**config.mk**
```make
export PLATFORM = ihp-sg13g2
export DESIGN_NAME = ssqa_sched
export DESIGN_NICKNAME = d
export VERILOG_FILES = /design/src/rtl/ssqa_sched.sv
export SDC_FILE = /design/constraint.sdc
export NUM_CORES = 1
export LEC_CHECK = 0
export BUFFER_PORTS_ARGS = -buffer_cell sg13g2_buf_4
export CAP_MARGIN = 20
export CORE_AREA = 18 18 141 144
export CTS_BUF_LIST = sg13g2_buf_16
export CTS_CLUSTER_DIAMETER = 80
export DETAILED_ROUTE_END_ITERATION = 12
export DIE_AREA = 0 0 159 162
export PLACE_DENSITY = 0.84
export SYNTH_ARGS = -nofsm -noshare
export SYNTH_HDL_FRONTEND = slang
export SYNTH_SLANG_ARGS = --single-unit
export TNS_END_PERCENT = 100
```
**constraint.sdc**
```tcl
create_clock -name clk -period 1.8 [get_ports clk]
set_clock_uncertainty 0.1 [all_clocks]
set_input_delay 0.18 -clock clk [delete_from_list [all_inputs] [get_ports clk]]
set_output_delay 0.18 -clock clk [all_outputs]
set_load 0.1 [all_outputs]
```
**src/rtl/ssqa_sched.sv**
```systemverilog
// Scheduler for the SSQA spin-update datapath: clear, multiply-accumulate, read drain, update, iterate.
// Build with SSQA_ANNEAL_EN defined to ramp I0 from i0_min toward i0_max; otherwise I0 is fixed at i0_max.
module ssqa_sched #(
    parameter int N             = 800,
    parameter int NN            = 800,
    parameter int TEM_WIDTH     = 8,
    parameter int READ_LAT      = 2,
    parameter int ANNEAL_PERIOD = 4
) (
    input  logic                        clk,
    input  logic                        rst_n,
    input  logic                        start,
    input  logic [15:0]                 max_iter,
    input  logic [TEM_WIDTH-1:0]        i0_min,
    input  logic [TEM_WIDTH-1:0]        i0_max,
    input  logic [TEM_WIDTH-1:0]        q_init,
    output logic                        busy,
    output logic                        done,
    output logic                        rst_ini,
    output logic                        en_read,
    output logic                        en_mult,
    output logic                        en_upd,
    output logic                        rst_iter,
    output logic                        wea,
    output logic [$clog2(NN)-1:0]       count_spin,
    output logic [$clog2(NN)-1:0]       count_bit,
    output logic [15:0]                 count_iter,
    output logic signed [TEM_WIDTH-1:0] I0,
    output logic signed [TEM_WIDTH-1:0] Q
);
    localparam int CW = $clog2(NN);
    localparam int DW = $clog2(READ_LAT + 1);
    localparam logic [CW-1:0] LAST = CW'(N - 1);

    typedef enum logic [2:0] {IDLE, CLEAR, MULT, DRAIN, UPD, ITER, DONE} state_t;

    state_t                 state_q, state_d;
    logic [CW-1:0]          spin_q, spin_d, bit_q, bit_d;
    logic [15:0]            iter_q, iter_d, max_q, max_d;
    logic [DW-1:0]          drn_q, drn_d;
    logic [TEM_WIDTH-1:0]   i0_q, i0_d, q_q, q_d;
    logic                   busy_q, done_q, rst_ini_q, en_read_q, en_upd_q, rst_iter_q, wea_q;
    logic [READ_LAT-1:0]    mpipe_q;
`ifdef SSQA_ANNEAL_EN
    logic [TEM_WIDTH-1:0]   i0max_q, i0max_d;
    logic                   step_due;
    assign step_due = ((iter_q + 16'd1) % 16'(ANNEAL_PERIOD)) == 16'd0;
`else
    logic                   unused_cfg;
    assign unused_cfg = ^{i0_min, 16'(ANNEAL_PERIOD)};
`endif

    always_comb begin
        state_d = state_q;
        spin_d  = spin_q;
        bit_d   = bit_q;
        iter_d  = iter_q;
        max_d   = max_q;
        drn_d   = drn_q;
        i0_d    = i0_q;
        q_d     = q_q;
`ifdef SSQA_ANNEAL_EN
        i0max_d = i0max_q;
`endif
        case (state_q)
            IDLE: begin
                if (start) begin
                    state_d = CLEAR;
                    max_d   = (max_iter == 16'd0) ? 16'd1 : max_iter;
                    q_d     = q_init;
                    spin_d  = '0;
                    bit_d   = '0;
                    iter_d  = '0;
`ifdef SSQA_ANNEAL_EN
                    i0_d    = i0_min;
                    i0max_d = i0_max;
`else
                    i0_d    = i0_max;
`endif
                end
            end
            CLEAR: state_d = MULT;
            MULT: begin
                if (bit_q == LAST) begin
                    state_d = DRAIN;
                    bit_d   = '0;
                    drn_d   = '0;
                end else begin
                    bit_d = bit_q + 1'b1;
                end
            end
            DRAIN: begin
                if (drn_q == DW'(READ_LAT - 1)) state_d = UPD;
                else                            drn_d   = drn_q + 1'b1;
            end
            UPD: begin
                if (spin_q == LAST) begin
                    spin_d  = '0;
                    state_d = ITER;
                end else begin
                    spin_d  = spin_q + 1'b1;
                    state_d = MULT;
                end
            end
            ITER: begin
                iter_d  = iter_q + 16'd1;
                state_d = (iter_q + 16'd1 == max_q) ? DONE : MULT;
`ifdef SSQA_ANNEAL_EN
                // Saturating ramp; an inverted range never steps since i0_min already exceeds the ceiling.
                if (step_due && ($signed(i0_q) < $signed(i0max_q))) i0_d = i0_q + TEM_WIDTH'(1);
`endif
            end
            DONE:    state_d = IDLE;
            default: state_d = IDLE;
        endcase
    end

    always_ff @(posedge clk or negedge rst_n) begin
        if (!rst_n) begin
            state_q    <= IDLE;
            spin_q     <= '0;
            bit_q      <= '0;
            iter_q     <= '0;
            max_q      <= '0;
            drn_q      <= '0;
            i0_q       <= '0;
            q_q        <= '0;
            busy_q     <= 1'b0;
            done_q     <= 1'b0;
            rst_ini_q  <= 1'b0;
            en_read_q  <= 1'b0;
            en_upd_q   <= 1'b0;
            rst_iter_q <= 1'b0;
            wea_q      <= 1'b0;
            mpipe_q    <= '0;
`ifdef SSQA_ANNEAL_EN
            i0max_q    <= '0;
`endif
        end else begin
            state_q    <= state_d;
            spin_q     <= spin_d;
            bit_q      <= bit_d;
            iter_q     <= iter_d;
            max_q      <= max_d;
            drn_q      <= drn_d;
            i0_q       <= i0_d;
            q_q        <= q_d;
            busy_q     <= (state_d != IDLE);
            done_q     <= (state_d == DONE);
            rst_ini_q  <= (state_d == CLEAR);
            en_read_q  <= (state_d == MULT) || (state_d == DRAIN);
            en_upd_q   <= (state_d == UPD);
            rst_iter_q <= (state_d == ITER);
            wea_q      <= (state_d == UPD);
            // Only MULT reads carry operands; DRAIN reads never reach the multiplier strobe.
            mpipe_q[0] <= (state_q == MULT);
            for (int i = 1; i < READ_LAT; i++) mpipe_q[i] <= mpipe_q[i-1];
`ifdef SSQA_ANNEAL_EN
            i0max_q    <= i0max_d;
`endif
        end
    end

    assign busy       = busy_q;
    assign done       = done_q;
    assign rst_ini    = rst_ini_q;
    assign en_read    = en_read_q;
    assign en_mult    = mpipe_q[READ_LAT-1];
    assign en_upd     = en_upd_q;
    assign rst_iter   = rst_iter_q;
    assign wea        = wea_q;
    assign count_spin = spin_q;
    assign count_bit  = bit_q;
    assign count_iter = iter_q;
    assign I0         = i0_q;
    assign Q          = q_q;
endmodule

```
After elaboration in Yosys (flattened, before gate mapping)
Cells that the tools add are included.
- register bits: 81
- bits of input ports: 43
- output and inout bits: 60
- word-level logic and storage cells: 67
- add/sub/neg operators: 4
- equality and inequality tests: 18
- muxes and demuxes: 17
- reduce and logical (&&, ||, !) cells: 13
- operators by type and width (kind ; count):
    $pmux W10 S2 ; 2
    $mux W16 ; 2
    $pmux W16 S2 ; 1
    $mux W10 ; 3
    $add A10 B1 Y10 const B ; 2
    $eq A10 B10 Y1 const B ; 2
    $pmux W3 S6 ; 1
    $add A16 B1 Y16 const B ; 1
    $eq A16 B16 Y1 ; 1
    $logic_not A16 Y1 ; 1
    $eq A3 B3 Y1 const B ; 5
    $mux W3 ; 5
    $eq A3 B2 Y1 const B ; 4
    $reduce_and A2 Y1 ; 4
    $reduce_bool A2 Y1 ; 4
    $eq A3 B1 Y1 const B ; 2
    $ne A2 B2 Y1 const B ; 3
    $mux W2 ; 2
    $pmux W2 S2 ; 1
    $logic_not A3 Y1 ; 1
    $reduce_and A3 Y1 ; 1
    $reduce_bool A3 Y1 ; 1
    $add A2 B1 Y2 const B ; 1
    $eq A2 B1 Y1 const B ; 1
    $logic_or A1 B1 Y1 ; 1

Logic depth before layout (Yosys ltp)
Gate-level depths: netlist of the first run.
- depth after elaboration: 6
- depth in mapped cells: 9
- gate-level depth less buffers: 6

Worst setup path after synthesis of the first run
OpenSTA, ideal clock, no wires.
- kind: register to register
- start point: reg iter_q[2], in the netlist count_iter[2]
- end point: reg state_q[2]
- library setup time: 0.129 ns
- data arrival time: 1.758 ns
- data required time: 1.571 ns
- path slack: -0.186 ns
- stages on the path, launching flop included: 10
- path buffers: 3
- period minus slack after synthesis: 1.986 ns
- cells stage by stage: dfrbpq_1 buf_16 nand4_1 buf_4 nor4_2 buf_8 nand4_1 a221oi_1 nand4_1 o21ai_1
- word-level cells in the longest chain between the ends: 4
- RTL lines (item ; line ; source):
    start, declared ; 39 ; logic [15:0] iter_q, iter_d, max_q, max_d;
    start signal, assigned ; 143 ; iter_q <= iter_d;
    $add A16 B1 Y16 ; 107 ; state_d = (iter_q + 16'd1 == max_q) ? DONE : MULT;
    $eq A16 B16 Y1 ; 107 ;
    $mux W3 ; 107 ;
    $pmux W3 S6 ; 65 ; case (state_q)
    named net state_d[2] ; 37 ; state_t state_q, state_d;
    end signal, assigned ; 140 ; state_q <= state_d;
    end, declared ; 37 ;
The timed path passes the listed nets, and every way through them passes these cells.
A chain may end at the register's enable or synchronous reset.

Worst setup path after layout of the first run
- start point: reg iter_q[3], in the netlist count_iter[3]
- end point: reg state_q[2]
Same word-level chain as after synthesis.

==> summary.txt, run 1 <==
Layout
  – Fraction of layout cells with a size suffix above 1: 22.90%
  – Layout area overhead: 29.22%
  – ANT cells: 0
  – Nets: 589

Floorplanning
  – Initial core utilization: 49.54%
  – Site Rows: 33
  – Die X: 159 µm
  – Die height: 162 µm
  – Ports: 103
  – Die ar.: 25,760 µm²
  – CORE AREA: 15,270 µm²
  – # Taps: 0

Timing
  – Final setup violation count: 0
  – Max-fanout violation count: 1
  – Slew Viols, Final: 0
  – Rel. slew slack: 84.59%
  – Final hold vios: 0
  – Final period util: 89.27%
  – Post-layout min period: 1.607 ns
  – Fin Hold WS: 0.03781 ns
  – Worst-Margin Slew: 0.3863 ns
  – Highest Clock Rate: 622.3 MHz
  – Post-route worst setup slack: 0.1931 ns
  – RSZ-0062 raised after global routing: false
  – Setup_tns: 0 ns

Synthesis
  – Syn Inst Count: 423
  – Mapped cell area: 7564 µm²
  – Register bit total from synthesis: 81
  – Synth unique cells: 33
  – Seq/Total Area, Yosys: 52.46%
  – Top-area cell type share of the netlist area: 52.46%
  – Synth top area cells: dfrbpq_1, mux2_1, o21ai_1, nand2_1, nor2_1
  – Syn nets: 466
  – Main synth FF type: dfrbpq_1
  – Post-Syn Area per Cell: 17.88 µm²
  – Synthesis warning total: 1
  – Dominant cell type by area after synthesis: dfrbpq_1

Global routing
  – Vias in the first global route: 3,592
  – Antenna violations before repair: 0
  – GRT overflow: 0
  – First-pass GRT wire length: 24.42 mm
  – Largest net degree at the start of global routing: 17
  – Gr usage total: 8.335%

Pwr
  – Sequential fraction of design power: 42.9%
  – Logic pwr share: 32.3%
  – P_int: 5456 µW
  – Leakage Power: 0.4263 µW
  – VDD IR-drop max: 8.361 mV
  – Sw power: 2597 µW
  – Clock power frac: 24.7%
  – Cell Pwr Density: 824.0 nW/µm²
  – Switching share of power: 32.25%

CTS
  – Max Root-Sink Buffers: 2
  – Postcts setup bufs: 0
  – Root Driver: buf_16
  – Clock-pin slew on the worst setup and hold paths: 0.02 ns
  – CTS sink count: 81
  – Level count of the clock H-tree: 4
  – Cts bufs inserted: 17
  – CTS tree: done
  – CTS Hold Buffers Added: 0
  – Clk Latency, worst-skew pair: 0.21 ns
  – Post-CTS Resized: 0

Route
  – WL Metal2: 8.371 mm
  – DR iter-0 viols: 248
  – Metal4 wire len: 401 µm
  – Drt pass-1 iters: 4
  – ANT nets after route: 0
  – Routed Wire Length: 15.49 mm
  – Drt wl/cell: 27.70 µm
  – Via/cell ratio: 6.188
  – DRC Markers: 0
  – Metal3 Wirelength: 6.712 mm
  – Vias post-DR: 3,459

Placement
  – Gpl congestion: 0.5432
  – # port buffers: 94
  – Post-DP HPWL: 11.88 mm
  – Dpl ws: 0.2175 ns

Critical path
  – Setup CP Type: reg2reg
  – Reg2reg path depth: 7
  – CP Capture Type: flop
  – Crit-path slowest cell: nor4_2
  – Critical path startpoint category: flop
  – Top Family by Delay on Critical Path: simple AND/OR/NAND/NOR gates
  – Reg2Reg Launch Point: count_iter[3]
  – Worst EP required: 1.79 ns
  – R2R Setup Slk: 0.19 ns
  – Crit-path cells: nand4_1 > nor4_2 > buf_1 > nand2_1 > mux2_1 > nand4_1 > o21ai_1
  – Most frequent CP cell: nand4_1
  – Crit-path max FO: 8
  – Worst path bufs/invs: 1
  – Largest stage delay on the critical path: 0.28 ns
  – Arrival @ worst endpoint: 1.60 ns
  – RR Endpoint: state_q[2]

Hold path
  – Sink of the worst hold path: max_q[1]
  – Hold Crit Class: in2reg
  – Hold wc startpoint: max_iter[1]
  – Hold path depth: 3

Job
  – Maxcap violations: 0

Outcome
  – Failing checks: max-fanout violations
  – Outcome: complete, but fails checks
==> worst reg2reg max path, delay by kind of cell, from the launching register on <==
family,cells,stage delay [ns]
AND/OR/NAND/NOR,4,0.70
buffers and inverters,1,0.21
multiplexers,1,0.16
flip-flops,1,0.21
AO/OA/AOI/OAI,1,0.11
==> Yosys cell counts, types with 2 or more instances <==
library cell,n
a21o_1,5
a21oi_1,21
a221oi_1,3
a22oi_1,6
and2_1,8
and3_1,4
and4_1,6
buf_1,19
buf_2,4
buf_8,3
dfrbpq_1,81
inv_1,21
mux2_1,35
nand2_1,31
nand2b_1,11
nand3_1,15
nand3b_1,2
nand4_1,13
nor2_1,27
nor2b_1,9
nor3_1,13
nor4_1,5
nor4_2,2
o21ai_1,44
or2_1,4
or4_1,2
xnor2_1,12
xor2_1,12
==> kinds of logic after synthesis <==
logic type,after synthesis,synth area share (%)
and+or+nand+nor,154,18.83
muxes,35,8.396
buffers and inverters,50,5.637
DFF,81,52.46
AOI/OAI and AO/OA,79,10.07
xor gates and xnor gates,24,4.606
==> stage by stage <==
step	total power [µW]	utilization [%]	std cells	instance area, µm²
floorplan	5341	-	423	7582
global placement	6007	58.43	527	8921
detailed placement	6082	58.43	527	8921
CTS	8101	64.02	559	9774
global route	8364	64.02	559	9774
finish	8054	64.02	559	9774
==> power by group through the flow <==
stage          sequential [µW]  clock [µW]  combinational, µW
3_3_place_gp              3450           0               2560
4_1_cts                   3460        2010               2630
6_report                  3460        1990               2610
3_5_place_dp              3480           0               2610
5_1_grt                   3510        2080               2770
2_1_floorplan             4420           0                919
==> per-layer routing <==
layer	vias up	global-route usage [%]	part of all wire, %
Metal1	1798	-	-
Metal2	1586	21.69	54
Metal4	0	0.03579	2.6
Metal5	-	0	0
Metal3	75	12.79	43
==> worst max-delay path by stage <==
stage | start | to | slack [ns] | cells after the start
5_1_grt | count_iter[0] | en_read | 0.09 | 7
3_3_place_gp | count_iter[3] | state_q[2] | 0.25 | 7
3_5_place_dp | count_iter[3] | state_q[2] | 0.22 | 7
2_1_floorplan | count_iter[2] | state_q[2] | 0.02 | 9
4_1_cts | count_iter[3] | state_q[2] | 0.21 | 7
6_report | count_iter[3] | state_q[2] | 0.19 | 7
==> flip-flops by register name, indices dropped and copies added (netlist names), 2 cells and up <==
name        cells
state_q         3
count_spin     10
max_q          16
count_bit      10
count_iter     16
I0              8
drn_q           2
mpipe_q         2
Q               8
==> area by class of cell <==
cell class	count	area, µm²
flip-flops and latches	81	3986
fillers	734	5494
clock buffers	17	771.1
inverters	22	121.6
clock inverters	15	81.65
multi-input cells	292	3170
repair buffers	132	1644
==> layout by cell type (no fill, tap or decap), types with 13 or more instances in the layout <==
| cell type | count |
|---|---|
| nand2_1 | 31 |
| a21oi_1 | 21 |
| nor3_1 | 13 |
| dfrbpq_1 | 71 |
| nor2_1 | 27 |
| buf_16 | 17 |
| mux2_1 | 35 |
| o21ai_1 | 44 |
| buf_1 | 36 |
| buf_4 | 94 |
| nand3_1 | 15 |
| nand4_1 | 13 |
| inv_1 | 36 |
Note: power is estimated with default switching activity, not from simulation.
==> inputs of run 2 (changes only) <==
--- a/config.mk
+++ b/config.mk
@@ -12,7 +12,7 @@
 export CTS_CLUSTER_DIAMETER = 80
 export DETAILED_ROUTE_END_ITERATION = 12
 export DIE_AREA = 0 0 159 162
-export PLACE_DENSITY = 0.84
+export PLACE_DENSITY = 0.81
 export SYNTH_ARGS = -nofsm -noshare
 export SYNTH_HDL_FRONTEND = slang
 export SYNTH_SLANG_ARGS = --single-unit
==> run 2 against run 1 <==
Against the previous run: the flow still finishes with violations (max-fanout violations); critical path depth is 1 lower; non-clock buffer count is 4 higher; register-to-register slack hardly changed; worst setup slack better by 0.0079 ns; largest cell class unchanged; final cell count is 0.72% higher; total power hardly changed; sequential power hardly changed; hold slack worse by 0.013 ns; clock power hardly changed; sequential share of layout area is 0.13 points lower; critical path type unchanged.
==> summary.txt, run 2 (synthesized netlist as in run 1, its figures left out) <==
Outcome
  – Outcome: complete, but fails checks
  – Failing checks: max-fanout violations

Timing
  – Worst-Margin Slew: 0.3928 ns
  – RSZ-0062 raised after global routing: false
  – Rel. slew slack: 84.33%
  – Setup_tns: 0 ns
  – Post-layout min period: 1.599 ns
  – Final period util: 88.84%
  – Highest Clock Rate: 625.4 MHz
  – Fin Hold WS: 0.02525 ns
  – Final hold vios: 0
  – Final setup violation count: 0
  – Max-fanout violation count: 1
  – Slew Viols, Final: 0

Hold path
  – Hold Crit Class: in2reg
  – Hold path depth: 3
  – Hold wc startpoint: max_iter[1]
  – Sink of the worst hold path: max_q[1]

Global routing
  – Vias in the first global route: 3,600
  – First-pass GRT wire length: 24.22 mm
  – GRT overflow: 0
  – Gr usage total: 8.197%
  – Largest net degree at the start of global routing: 17
  – Antenna violations before repair: 0

Layout
  – Layout area overhead: 29.62%
  – Nets: 593
  – Most common cell after layout, fill and taps aside: buf_4
  – Fraction of layout cells with a size suffix above 1: 22.91%
  – Fillcell total: 725
  – Commonest non-fill, non-tap cells in the layout: buf_4, dfrbpq_1, o21ai_1
  – ANT cells: 0

Critical path
  – Critical path startpoint category: flop
  – Arrival @ worst endpoint: 1.58 ns
  – R2R Setup Slk: 0.20 ns
  – Reg2Reg Launch Point: count_iter[3]
  – RR Endpoint: state_q[2]
  – CP Capture Type: flop
  – Reg2reg path depth: 6
  – Crit-path max FO: 6
  – Worst EP required: 1.78 ns
  – Setup CP Type: reg2reg

Floorplanning
  – # Taps: 0
  – CORE AREA: 15,270 µm²
  – Ports: 103
  – Site Rows: 33
  – Initial core utilization: 49.54%
  – Die ar.: 25,760 µm²
  – Die X: 159 µm
  – Die height: 162 µm

Pwr
  – VDD IR-drop max: 12.28 mV
  – Cell Pwr Density: 821.7 nW/µm²
  – Leakage Power: 0.4236 µW

Route
  – DR iter-0 viols: 258
  – ANT nets after route: 0
  – Drt pass-1 iters: 4
  – Vias post-DR: 3,466
  – Drt wl/cell: 26.82 µm
  – DRC Markers: 0
  – Via/cell ratio: 6.156
  – Routed Wire Length: 15.10 mm

CTS
  – Clk Latency, worst-skew pair: 0.22 ns
  – Root Driver: buf_16
  – Postcts setup bufs: 0
  – Max Root-Sink Buffers: 2
  – CTS sink count: 81
  – Cts bufs inserted: 17
  – Post-CTS Resized: 0
  – Clock-pin slew on the worst setup and hold paths: 0.02 ns
  – CTS tree: done
  – Level count of the clock H-tree: 4
  – CTS Hold Buffers Added: 0

Placement
  – Gpl congestion: 0.5308
  – Post-DP HPWL: 11.66 mm
  – # port buffers: 94

Job
  – Maxcap violations: 0
-- run 2: how the worst max path moves through the flow --
stage,cells past startpoint,startpoint,to
detailed placement,7,count_iter[3],state_q[2]
finish,6,count_iter[3],state_q[2]
CTS,7,count_iter[3],state_q[2]
global route,7,count_iter[3],state_q[2]
global placement,7,count_iter[3],state_q[2]
floorplan,9,count_iter[2],state_q[2]
-- run 2: worst max-delay path, stage by stage (launching register included) --
cell,delay (ns)
dfrbpq_2,0.21
and4_1,0.21
and4_1,0.27
mux2_1,0.20
a221oi_1,0.17
nand4_1,0.19
o21ai_1,0.11
-- run 2: area by class of cell --
type,instances,area (µm²),area share (%)
Clock buffer,17,771.1,7.865
Clock inverter,15,81.65,0.8327
Inverter,22,121.6,1.240
Multi-Input combinational cell,292,3170,32.33
Sequential cell,81,3986,40.66
Timing Repair Buffer,136,1675,17.08
-- run 2: where the power goes --
part | internal [µW] | switching (µW) | total (µW)
logic | 881 | 1730 | 2610
registers | 3190 | 271 | 3460
clock network | 1390 | 604 | 1990
-- run 2: per-layer routing --
layer | track usage, % | wire length, µm
Metal4 | 0.3400 | 690
Metal3 | 12.33 | 6592
Metal5 | 0 | 19
Metal2 | 21.35 | 7797
-- run 2: through the flow --
step | std cells | power, µW | setup WS, ns | utilization [%] | cell area [µm²]
finish | 563 | 8057 | 0.2010 | 64.22 | 9805
CTS | 563 | 8101 | 0.1951 | 64.22 | 9805
floorplan | 423 | 5341 | 0.01587 | - | 7582
detailed placement | 531 | 6083 | 0.2163 | 58.63 | 8952
global route | 563 | 8374 | 0.08243 | 64.22 | 9805
global placement | 531 | 6009 | 0.2556 | 58.63 | 8952
==> inputs of run 3 (changes only) <==
--- a/config.mk
+++ b/config.mk
@@ -7,11 +7,11 @@
 export LEC_CHECK = 0
 export BUFFER_PORTS_ARGS = -buffer_cell sg13g2_buf_4
 export CAP_MARGIN = 20
-export CORE_AREA = 18 18 141 144
+export CORE_AREA = 18 18 128 159
 export CTS_BUF_LIST = sg13g2_buf_16
 export CTS_CLUSTER_DIAMETER = 80
 export DETAILED_ROUTE_END_ITERATION = 12
-export DIE_AREA = 0 0 159 162
+export DIE_AREA = 0 0 146 177
 export PLACE_DENSITY = 0.81
 export SYNTH_ARGS = -nofsm -noshare
 export SYNTH_HDL_FRONTEND = slang
==> run 3 against run 2 <==
Against the previous run: design area up 0.20%; highest routed layer unchanged; register-to-register slack worse by 0.04 ns; largest cell class unchanged; the flow still finishes with violations (max-fanout violations); combinational power about the same; die area up 0.33%; hold slack better by 0.0083 ns.
==> summary.txt, run 3 (synthesized netlist as in run 1, its figures left out) <==
Outcome
  – Outcome: complete, but fails checks
  – Failing checks: max-fanout violations

Timing
  – Worst-Margin Slew: 0.3715 ns
  – Setup_tns: 0 ns
  – Rel. slew slack: 85.19%
  – RSZ-0062 raised after global routing: false
  – Post-route worst setup slack: 0.1614 ns
  – Final period util: 91.03%
  – Slew Viols, Final: 0
  – Post-layout min period: 1.639 ns
  – Fin Hold WS: 0.03352 ns
  – Highest Clock Rate: 610.3 MHz
  – Max-fanout violation count: 1
  – Final hold vios: 0
  – Final setup violation count: 0

Floorplanning
  – Die X: 146 µm
  – Site Rows: 37
  – Die height: 177 µm
  – Initial core utilization: 49.42%
  – Die ar.: 25,840 µm²
  – # Taps: 0
  – Ports: 103
  – CORE AREA: 15,310 µm²

Layout
  – Fillcell total: 720
  – Most common cell after layout, fill and taps aside: buf_4
  – Fraction of layout cells with a size suffix above 1: 22.83%
  – Nets: 595
  – Layout area overhead: 29.89%
  – Register area: 3986 µm²
  – Final Cell Area: 9825 µm²
  – Area occupied by multi-input gates: 3170 µm²
  – Commonest non-fill, non-tap cells in the layout: buf_4, dfrbpq_1, o21ai_1
  – ANT cells: 0

CTS
  – Clk Latency, worst-skew pair: 0.21 ns
  – Max Root-Sink Buffers: 2
  – CTS sink count: 81
  – Clock-pin slew on the worst setup and hold paths: 0.02 ns
  – CTS Hold Buffers Added: 0
  – Postcts setup bufs: 0
  – CTS tree: done
  – Cts bufs inserted: 17
  – Root Driver: buf_16
  – Level count of the clock H-tree: 4
  – Post-CTS Resized: 0

Placement
  – # port buffers: 94
  – Post-DP HPWL: 11.94 mm
  – Dpl ws: 0.1944 ns
  – Gpl congestion: 0.5289
  – Placed Area: 8972 µm²

Critical path
  – CP Capture Type: flop
  – Largest stage delay on the critical path: 0.28 ns
  – R2R Setup Slk: 0.16 ns
  – Crit-path cells: nand4_1 > nor4_2 > nand4_1 > a221oi_1 > nand4_1 > o21ai_1
  – Reg2Reg Launch Point: count_iter[0]
  – Arrival @ worst endpoint: 1.62 ns
  – Crit-path max FO: 8
  – RR Endpoint: state_q[2]
  – Critical Path Source: count_iter[0]
  – Reg2reg path depth: 6
  – Worst EP required: 1.78 ns
  – Critical path startpoint category: flop
  – Crit-path slowest cell: nor4_2
  – Setup CP Type: reg2reg
  – Most frequent CP cell: nand4_1

Global routing
  – Antenna violations before repair: 0
  – GRT overflow: 0
  – Vias in the first global route: 3,504
  – Gr usage total: 8.209%
  – First-pass GRT wire length: 23.71 mm
  – Largest net degree at the start of global routing: 17

Hold path
  – Sink of the worst hold path: max_q[5]
  – Hold Crit Class: in2reg
  – Hold path depth: 3
  – Hold wc startpoint: max_iter[5]

Route
  – DRC Markers: 0
  – Drt wl/cell: 27.03 µm
  – DR iter-0 viols: 272
  – Drt pass-1 iters: 4
  – ANT nets after route: 0
  – Routed Wire Length: 15.27 mm
  – Via/cell ratio: 6.308
  – Vias post-DR: 3,564

Pwr
  – Leakage Power: 0.4272 µW
  – Pwr Total: 8055 µW
  – VDD IR-drop max: 13.71 mV
  – Cell Pwr Density: 819.8 nW/µm²

Job
  – Maxcap violations: 0
## run 3: layer usage
layer	part of all wire, %	vias to the layer above	GRT usage (%)	wire [µm]
Metal3	39	146	11.16	5950
Metal2	56	1609	23.07	8619
Metal1	-	1807	-	-
Metal5	0.039	-	0	6
Metal4	4.6	2	0.2736	697
## run 3: worst max-delay path by stage
stage / to / cells after the start
finish: state_q[2] / 6
global route: state_q[2] / 7
CTS: state_q[2] / 6
detailed placement: state_q[2] / 6
global placement: state_q[2] / 6
floorplan: state_q[2] / 9
## run 3: area by class of cell
type	instances	area share (%)
Clock inverter	15	0.8310
Inverter	22	1.237
Timing Repair Buffer	138	17.25
Sequential cell	81	40.57
Multi-Input combinational cell	292	32.26
Clock buffer	17	7.849
## run 3: stage by stage
step,std cells,util [%]
3_5_place_dp,533,58.62
3_3_place_gp,533,58.62
2_1_floorplan,423,-
5_1_grt,565,64.19
6_report,565,64.19
4_1_cts,565,64.19
## run 3: where the power goes
| group | internal [µW] | switching [µW] |
|---|---|---|
| Combinational | 890 | 1730 |
| Clock | 1390 | 597 |
| Sequential | 3190 | 265 |
## run 3: critical path: cells and delay by family (launching register included)
| family | cells | cell delay (ns) |
|---|---|---|
| flops | 1 | 0.23 |
| simple gates | 4 | 0.85 |
| compound gates | 2 | 0.34 |
